## src/rtl/ula_pkg.sv

```systemverilog
// Shared definitions for the 4-bit ALU: datapath width and the multiplier FSM encoding.
package ula_pkg;

    localparam int ULA_LARGURA = 4;

    // Index of the last shift-and-add iteration (four iterations: 0..3).
    localparam logic [1:0] CNT_ULTIMO = 2'd3;

    typedef enum logic [1:0] {
        OCIOSO = 2'd0,
        CALC   = 2'd1,
        FIM    = 2'd2
    } estado_t;

endpackage

```

## src/rtl/somadorde4bits.sv

```systemverilog
// 4-bit ripple-carry adder shared by the ALU; the multiplier drives it with ACC + M.
module somadorde4bits
    import ula_pkg::*;
(
    input  logic [ULA_LARGURA-1:0] A,
    input  logic [ULA_LARGURA-1:0] B,
    input  logic                   Crry,
    output logic [ULA_LARGURA-1:0] S,
    output logic                   Cout
);

    always_comb begin : ripple
        logic carry;
        carry = Crry;
        S     = '0;
        for (int i = 0; i < ULA_LARGURA; i++) begin
            S[i]  = A[i] ^ B[i] ^ carry;
            carry = (A[i] & B[i]) | (carry & (A[i] ^ B[i]));
        end
        Cout = carry;
    end

endmodule

```

## src/rtl/multiplicador4bits.sv

```systemverilog
// Sequential 4x4 unsigned shift-and-add multiplier built around somadorde4bits.
// Start is accepted in OCIOSO; four CALC iterations follow, then one FIM cycle with done.
module multiplicador4bits
    import ula_pkg::*;
(
    input  logic                     clk,
    input  logic                     rst,
    input  logic                     start,
    input  logic [ULA_LARGURA-1:0]   A,
    input  logic [ULA_LARGURA-1:0]   B,
    output logic [2*ULA_LARGURA-1:0] P,
    output logic                     busy,
    output logic                     done
);

    estado_t                  estado_q;
    logic [ULA_LARGURA-1:0]   m_q;
    logic [ULA_LARGURA-1:0]   q_q,   q_d;
    logic [ULA_LARGURA-1:0]   acc_q, acc_d;
    logic [1:0]               cnt_q;
    logic [2*ULA_LARGURA-1:0] p_q;

    logic [ULA_LARGURA-1:0]   soma_s;
    logic                     soma_c;
    logic [ULA_LARGURA:0]     parcial;

    somadorde4bits soma (
        .A    (acc_q),
        .B    (m_q),
        .Crry (1'b0),
        .S    (soma_s),
        .Cout (soma_c)
    );

    // Select the partial sum on Q[0], then shift {C,S,Q} right by one.
    // NOTE: every always_comb output gets a value before any branch, so no latch is inferred.
    always_comb begin
        parcial = {1'b0, acc_q};
        if (q_q[0]) begin
            parcial = {soma_c, soma_s};
        end
        acc_d = parcial[ULA_LARGURA:1];
        q_d   = {parcial[0], q_q[ULA_LARGURA-1:1]};
    end

    // NOTE: sequential state uses non-blocking assignments so all registers update from pre-edge values.
    // NOTE: every register is cleared by reset, so a mid-operation reset leaves no stale operand behind.
    always_ff @(posedge clk) begin
        if (rst) begin
            estado_q <= OCIOSO;
            m_q      <= '0;
            q_q      <= '0;
            acc_q    <= '0;
            cnt_q    <= '0;
            p_q      <= '0;
        end else begin
            case (estado_q)
                OCIOSO: begin
                    if (start) begin
                        m_q      <= A;
                        q_q      <= B;
                        acc_q    <= '0;
                        cnt_q    <= '0;
                        estado_q <= CALC;
                    end
                end
                CALC: begin
                    acc_q <= acc_d;
                    q_q   <= q_d;
                    cnt_q <= cnt_q + 2'd1;
                    if (cnt_q == CNT_ULTIMO) begin
                        p_q      <= {acc_d, q_d};
                        estado_q <= FIM;
                    end
                end
                FIM: begin
                    estado_q <= OCIOSO;
                end
                default: begin
                    estado_q <= OCIOSO;
                end
            endcase
        end
    end

    assign P    = p_q;
    assign busy = (estado_q == CALC) || (estado_q == FIM);
    assign done = (estado_q == FIM);

endmodule
```

## config.mk

```make
export PLATFORM = ihp-sg13g2
export DESIGN_NAME = multiplicador4bits
export DESIGN_NICKNAME = d
export VERILOG_FILES = /design/src/rtl/ula_pkg.sv /design/src/rtl/somadorde4bits.sv /design/src/rtl/multiplicador4bits.sv
export SDC_FILE = /design/constraint.sdc
export NUM_CORES = 1
export LEC_CHECK = 0
export BUFFER_PORTS_ARGS = -buffer_cell sg13g2_buf_2
export CORE_UTILIZATION = 55
export CTS_CLUSTER_SIZE = 5
export DETAILED_ROUTE_END_ITERATION = 8
export PLACE_DENSITY = 0.75
export RECOVER_POWER = 50
export SLEW_MARGIN = 20
export SYNTH_ARGS = -nofsm -noshare
export SYNTH_HDL_FRONTEND = slang
export SYNTH_SLANG_ARGS = --single-unit
```

## constraint.sdc

```tcl
create_clock -name clk -period 2.45 [get_ports clk]
set_input_delay 0.1225 -clock clk [delete_from_list [all_inputs] [get_ports clk]]
set_output_delay 0.1225 -clock clk [all_outputs]
set_load 0.005 [all_outputs]
```

Word-level counts from Yosys, hierarchy flattened:

Index checks and enable logic that the tools add are counted.

* register bits after elaboration: 24
* output and inout bits: 10
* word-level logic and storage cells: 46

* add/subtract/negate cells: 1
* equality and inequality tests: 5
* multiplexer cells: 10
* bitwise operators: 17
* reductions and logical operators: 7

Operators with widths (count)
* $pmux W4 S2: 2
* $mux W4: 2
* $pmux W2 S2: 2
* $reduce_and A2 Y1: 4
* $and A1 B1 Y1: 7
* $xor A1 B1 Y1: 7
* $mux W2: 3
* $mux W5: 1
* $eq A2 B2 Y1 const B: 2
* $ne A2 B2 Y1 const B: 2
* $or A1 B1 Y1: 3
* $add A2 B1 Y2 const B: 1
* $eq A2 B1 Y1 const B: 1
* $logic_not A2 Y1: 1
* $reduce_bool A2 Y1: 1
* $logic_or A1 B1 Y1: 1

Depth between registers and ports, before layout:

Gate-level depths: netlist of run 1.

* depth in word-level cells: 9
* depth in mapped cells: 6
* gate-level depth less buffers: 5

By module:

A second synthesis of run 1 with hierarchy kept.

* cell total of the unflattened synthesis: 157
* area total of the unflattened synthesis: 2581.8 um^2

By module, submodules not included
* multiplicador4bits: times used 1, cells each 135, area each 2342.4 um^2, seq. area each 1175.7 um^2
* somadorde4bits: times used 1, cells each 22, area each 239.5 um^2, seq. area each 0.0 um^2

Worst setup path after synthesis of run 1:

No wires, ideal clock.

* kind: reg2reg
* start point: reg acc_q[0]
* end point: reg p_q[6] (netlist: P[6])
* setup time: 0.129 ns
* arrival time: 0.809 ns
* path slack: 1.511 ns
* stages on the path, launching flop included: 6
* path through: dfrbpq_1 > a22oi_1 > o21ai_1 > and4_1 > nor4_1 > nor3_1

* word-level cells in the longest chain between the ends: 7

Ends and longest elaborated chain
* start: declaration: line multiplicador4bits.sv:19 `logic [ULA_LARGURA-1:0] acc_q, acc_d;`
* start signal: assignment: line multiplicador4bits.sv:53 `acc_q <= '0;`
* start signal: assignment: line multiplicador4bits.sv:62 `acc_q <= '0;`
* start signal: assignment: line multiplicador4bits.sv:68 `acc_q <= acc_d;`
* $and A1 B1 Y1 (2 in series): line somadorde4bits.sv:18 `carry = (A[i] & B[i]) | (carry & (A[i] ^ B[i]));`
* $or A1 B1 Y1: line somadorde4bits.sv:18
* $and A1 B1 Y1: line somadorde4bits.sv:18
* $or A1 B1 Y1: line somadorde4bits.sv:18
* $xor A1 B1 Y1: line somadorde4bits.sv:17 `S[i] = A[i] ^ B[i] ^ carry;`
* $mux W5: line multiplicador4bits.sv:39 `if (q_q[0]) begin`
* end signal: assignment: line multiplicador4bits.sv:72 `p_q <= {acc_d, q_d};`
* end: declaration: line multiplicador4bits.sv:21 `logic [2*ULA_LARGURA-1:0] p_q;`

Every way passes these cells.
A chain may end at the register's enable or synchronous reset.

Final worst setup path of run 1:

Ends and elaborated chain as after synthesis.

==> flow_summary_export.csv, run 1 <==
group,metric,value,unit
global_routing,grt_max_degree,9,
route,wl_per_cell,19.4,um
setup_path,path_max_fanout,5,
pwr,power_frac_comb,0.069,
layout,layout.nets,214,
logic_synthesis,synth_top_area_share,0.505,
timing,finalHoldViolCount,0,
floorplanning,taps,0,
timing,slew_headroom,0.818,
pwr,irDropWorstVdd,1.55,mV
logic_synthesis,synthCells,153,
timing,tightest_slew,0.455,ns
route,drtIter0Drc,73,
floorplanning,die_w,100,um
pwr,power.switching,115,uW
layout,drive_gt1_frac,0.0896,
clocking,cts_root_buf,"buf_2",
clocking,clk_latency,0.20,ns
clocking,numCtsBuffers,5,
setup_path,start_kind,"flop",
logic_synthesis,synth_xor_area_frac,0.0187,
logic_synthesis,synth_warnings,1,
pwr,leakage,0.0832,uW
setup_path,worstPathCellList,"a22oi_1, o21ai_1, and4_1, nor4_1, nor3_1",
setup_path,crit_family,"simple AND/OR/NAND/NOR gates",
setup_path,critPathLaunch,"acc_q[0]$_SDFFE_PP0P_",
logic_synthesis,synth_cell_type_count,26,
clocking,cts_setup_buffers,0,
timing,fin_crit_sh,0.450,
logic_synthesis,syn_avg_cell_area,15.2,um2
floorplanning,die-area,0.0100,mm2
setup_path,slowest_stage,"dfrbpq_1",
setup_path,rr_startpoint,"acc_q[0]$_SDFFE_PP0P_",
run,maxCapViolCount,0,
logic_synthesis,synth-seq-area-share,0.505,
layout,postLayoutCellArea,0.00269,mm2
pwr,power.density,266,mW/mm2
hold_path,hold_class,"input port to flop",
timing,final-setup-viol-count,0,
logic_synthesis,synth_top_area_cell,"dfrbpq_1",
logic_synthesis,synth_comb_area_leader,"simple AND/OR/NAND/NOR gates",
timing,whs,0.0583,ns
route,dr_total_vias,1101,
hold_path,hold_start,"rst",
status,status,"completed",
route,ant_nets,0,
timing,rsz0062_at_grt,"no",
setup_path,cp-end-kind,"flop",
logic_synthesis,synth_compound_area_frac,0.125,
route,firstDrtPassIters,4,
setup_path,slowest_delay,0.24,ns
timing,layout_min_cycle_time,1.10,ns
timing,slew_violations,0,
setup_path,critPathArrivalTime,1.18,ns
timing,drv_fanout,0,
floorplanning,start_util,0.598,
pwr,power_frac_seq,0.764,
route,wl,3900,um
setup_path,worstPathRequired,2.52,ns
pwr,p_int,600,uW
route,via_per_inst,5.48,
route,drc,0,
setup_path,path_buf_inv,0,
setup_path,criticalPathCategory,"flop to flop",
global_routing,grt_usage,0.0599,
floorplanning,die_h,100,um
clocking,cts_sinks,24,
clocking,clock_path_buffers,2,
logic_synthesis,synth.cell_area,0.00233,mm2
timing,setup_tns,0,ns
logic_synthesis,synth-seq-cells,24,
layout,area_delta_synth_final,15.8,%
placed_design,place_area,0.00266,mm2
logic_synthesis,synth.area.top_cells,"dfrbpq_1 (51%), nand2_1 (6.9%), a21oi_1 (6.6%), nor2_1 (5.6%), nor3_1 (4.7%)",
pwr,swShare,0.161,
global_routing,grt_overflow_total,0,
clocking,clkSlewWorstSetupHoldPaths,0.07,ns
global_routing,grt_pass1_wl,6420,um
logic_synthesis,ys.flop_type,"dfrbpq_1",
timing,clock_skew,0.0105,ns
logic_synthesis,yosys.area_share.simple,0.280,
clocking,cts_hold_buffers,0,
global_routing,grt_pass1_vias,1106,
pwr,clkPwrFrac,0.166,
floorplanning,rows,16,
logic_synthesis,muxShareOfSynthArea,0.0234,
global_routing,antenna_found_initial,0,
clocking,cts_tree,"built",
clocking,h-tree-depth,2,
timing,max_freq,908,MHz
layout,final_util,0.693,
placed_design,hpwl,3090,um
placed_design,gp_congestion,0.471,
floorplanning,fp.coreArea,0.00389,mm2
layout,num_antenna_cells,0,
clocking,cts_resized,0,
placed_design,port_buffers,20,
floorplanning,io_pins,21,
## power by group through the flow
stage	clock network [uW]	registers, uW	logic, uW
2_1_floorplan	0	554	35.7
3_3_place_gp	0	556	47.5
3_5_place_dp	0	557	48.7
4_1_cts	123	547	48.9
5_1_grt	137	547	56.1
6_report	119	547	49.6
## sequential cells by signal, summed over array words and instances, names as in the netlist
register	flops
q_q	4
P	8
estado_q	2
cnt_q	2
acc_q	4
m_q	4
## cells by family (layout without fill, tap and decap cells)
family	Yosys count	count (layout)
DFF	24	24
AOI/OAI and AO/OA	31	31
buffers and inverters	15	40
other	1	24
and+or+nand+nor	76	76
muxes	3	3
xor gates and xnor gates	3	3
## area by class of cell
type                       count  area, um2
clock buffer                   5       45.4
fill                         207       1200
timing repair buffer          26        210
multi-input combinational    113       1040
sequential                    24       1180
inverter                       9       49.0
tie                           24        174
## per-stage QoR
stage          worst slack, ns  std cells  power (uW)
2_1_floorplan             1.51        176         590
3_3_place_gp              1.41        196         604
3_5_place_dp              1.39        196         606
4_1_cts                   1.35        201         718
5_1_grt                   1.26        201         740
6_report                  1.35        201         716
## metal layers
metal / vias to the layer above / GRT usage / part of all wire / routed length [um]
Metal1: 612 / - / - / -
Metal2: 475 / 0.151 / 0.53 / 2070
Metal3: 14 / 0.0950 / 0.45 / 1760
Metal4: 0 / 0 / 0.017 / 68
Metal5: - / 0 / 0 / 0
## synthesized netlist by cell type, types with 3 or more instances
library cell	count
dfrbpq_1	24
nor2_1	18
a22oi_1	3
nand2b_1	6
mux2_1	3
inv_1	9
a21oi_1	17
buf_1	3
o21ai_1	10
nor3_1	12
nand3_1	4
nand2_1	22
or2_1	3
## cell usage in the layout (no fill, tap or decap)
| master | netlist | routed |
|---|---|---|
| a22oi_1 | 3 | 3 |
| or3_1 | 1 | 1 |
| or2_1 | 3 | 3 |
| nor4_1 | 2 | 2 |
| nand3_1 | 4 | 4 |
| nor2_2 | 1 | 1 |
| nand3b_1 | 1 | 1 |
| mux2_1 | 3 | 3 |
| a21o_1 | 1 | 1 |
| nand4_1 | 2 | 2 |
| buf_2 | 2 | 17 |
| and4_1 | 2 | 2 |
| nand2_1 | 22 | 22 |
| dfrbpq_1 | 24 | 24 |
| nor3_1 | 12 | 12 |
| a21oi_1 | 17 | 17 |
| inv_1 | 9 | 9 |
| tiehi | 1 | 24 |
| xor2_1 | 2 | 2 |
| o21ai_1 | 10 | 10 |
| and3_1 | 2 | 2 |
| xnor2_1 | 1 | 1 |
| nor2_1 | 18 | 18 |
| buf_1 | 3 | 14 |
| nand2b_1 | 6 | 6 |
## path summary, 6_finish.rpt
| kind | cells after the start | slack, ns | endpoint |
|---|---|---|---|
| setup / recovery | 5 | 1.35 | P[6]$_SDFFE_PP0P_ |
| hold / removal | 2 | 0.06 | m_q[2]$_SDFFE_PP0P_ |
| setup reg to reg | 5 | 1.35 | P[6]$_SDFFE_PP0P_ |
| hold reg to reg | 2 | 0.30 | P[7]$_SDFFE_PP0P_ |
No activity file was read; power rests on OpenSTA's default activity.
==> run 2: changes to the inputs <==
==> constraint.sdc (replaced) <==
create_clock -name clk -period 1.1 [get_ports clk]
set_input_delay 0.055 -clock clk [delete_from_list [all_inputs] [get_ports clk]]
set_output_delay 0.055 -clock clk [all_outputs]
set_load 0.005 [all_outputs]
==> flow_summary_export.csv, run 2 (synthesized netlist as in run 1, its figures left out) <==
group,metric,value,unit
setup_path,criticalPathCategory,"flop to flop",
setup_path,rrSetupSlack,0.07,ns
pwr,irDropWorstVdd,4.01,mV
floorplanning,die_w,100,um
setup_path,path_max_fanout,5,
hold_path,hold_start,"A[2]",
timing,tightest_slew,0.243,ns
hold_path,hold_class,"input port to flop",
setup_path,rr_startpoint,"acc_q[0]$_SDFFE_PP0P_",
timing,finalHoldViolCount,0,
timing,layout_min_cycle_time,1.03,ns
route,drc,0,
route,drtIter0Drc,77,
floorplanning,rows,16,
global_routing,grt_pass1_wl,6420,um
timing,slew_headroom,0.903,
floorplanning,fp.coreArea,0.00389,mm2
status,status,"completed",
placed_design,port_buffers,20,
pwr,leakage,0.0777,uW
layout,multi_input_area,0.00104,mm2
layout,area_delta_synth_final,19.6,%
clocking,clkSlewWorstSetupHoldPaths,0.07,ns
timing,fin_crit_sh,0.936,
clocking,cts_root_buf,"buf_2",
timing,whs,0.0155,ns
layout,final_common_cell,"tiehi",
setup_path,cp-end-kind,"flop",
route,wl_metal2,2290,um
route,ant_nets,0,
route,wl_per_cell,19.6,um
layout,final-seq-area,0.00118,mm2
route,dr_total_vias,1168,
clocking,numCtsBuffers,5,
layout,mostFrequentLayoutCells,"tiehi (24), buf_1 (23), nand2_1 (22)",
placed_design,place_area,0.00269,mm2
global_routing,grt_max_degree,9,
timing,drv_fanout,0,
floorplanning,taps,0,
clocking,cts_tree,"built",
clocking,h-tree-depth,2,
floorplanning,start_util,0.598,
setup_path,r2r_cells,5,
global_routing,grt_pass1_vias,1110,
route,wl,4140,um
clocking,clock_path_buffers,2,
timing,max_freq,971,MHz
layout,final_util,0.715,
timing,final-setup-viol-count,0,
timing,setup_ws,0.0700,ns
global_routing,grt_usage,0.0609,
hold_path,min_to,"m_q[2]$_SDFFE_PP0P_",
clocking,cts_sinks,24,
layout,drive_gt1_frac,0.0995,
timing,rsz0062_at_grt,"yes",
timing,slew_violations,0,
route,dr_wl_metal3,1740,um
layout,postLayoutCellArea,0.00278,mm2
setup_path,r2r-end,"P[6]$_SDFFE_PP0P_",
placed_design,pre_cts_slack,0.0403,ns
global_routing,grt_overflow_total,0,
setup_path,worstPathRequired,1.17,ns
global_routing,antenna_found_initial,0,
layout,largest_reg_flops,8,
timing,clock_skew,0.00698,ns
run,maxCapViolCount,0,
route,via_per_inst,5.54,
pwr,power.density,579,mW/mm2
setup_path,critPathArrivalTime,1.10,ns
layout,num_antenna_cells,0,
floorplanning,die_h,100,um
setup_path,start_kind,"flop",
clocking,clk_latency,0.21,ns
placed_design,hpwl,3180,um
floorplanning,io_pins,21,
route,metal4WireLength,112,um
layout,layout.nets,224,
floorplanning,die-area,0.0100,mm2
route,firstDrtPassIters,4,
hold_path,holdPathStages,3,
placed_design,gp_congestion,0.471,
layout,fill_cells,201,
==> run 2: layer usage <==
metal,up-vias,part of all wire,global-route usage
Metal1,632,-,-
Metal2,503,0.55,0.161
Metal3,33,0.42,0.0912
Metal4,0,0.027,0
Metal5,-,0,0
==> run 2: worst max-delay path, stage by stage, from the launching register on <==
cell      delay [ns]
dfrbpq_2        0.21
a22oi_1         0.10
o21ai_1         0.22
and4_1          0.22
nor4_1          0.06
nor3_1          0.09
==> run 2: layout make-up <==
| class | instances | area share |
|---|---|---|
| flip-flops and latches | 24 | 0.425 |
| multi-input cells | 113 | 0.374 |
| repair buffers | 36 | 0.105 |
| tie cells | 24 | 0.0626 |
| inverters | 9 | 0.0176 |
| clock buffers | 5 | 0.0163 |
==> run 2: through the flow <==
step | TNS, ns | std cells | power, uW
final | 0 | 211 | 1610
after global placement | 0 | 200 | 1350
after CTS | 0 | 206 | 1610
after global routing | -0.0187 | 211 | 1660
after floorplan | 0 | 176 | 1310
after detailed placement | 0 | 200 | 1350
==> run 2: repair_timing <==
item / CTS / global route
endpoints found under the hold margin: 1 / 0
hold buffers: 1 / 0
gates resized for setup: 0 / 3
endpoints found under the setup margin: 0 / 4
setup buffers: 0 / 5
==> run 2: where the power goes <==
group          internal (uW)  total (uW)  switching [uW]
logic                   49.9         120            69.7
clock network           91.2         271             180
registers               1200        1220            16.9
total                   1340        1610             267
==> run 2: worst max path at each step <==
stage                           from           endpoint  cells past startpoint
2_1_floorplan  acc_q[0]$_SDFFE_PP0P_  P[6]$_SDFFE_PP0P_                      5
3_3_place_gp   acc_q[0]$_SDFFE_PP0P_  P[6]$_SDFFE_PP0P_                      5
3_5_place_dp     m_q[0]$_SDFFE_PP0P_  P[6]$_SDFFE_PP0P_                      5
4_1_cts          m_q[0]$_SDFFE_PP0P_  P[6]$_SDFFE_PP0P_                      5
5_1_grt          m_q[0]$_SDFFE_PP0P_  P[6]$_SDFFE_PP0P_                      5
6_report       acc_q[0]$_SDFFE_PP0P_  P[6]$_SDFFE_PP0P_                      5
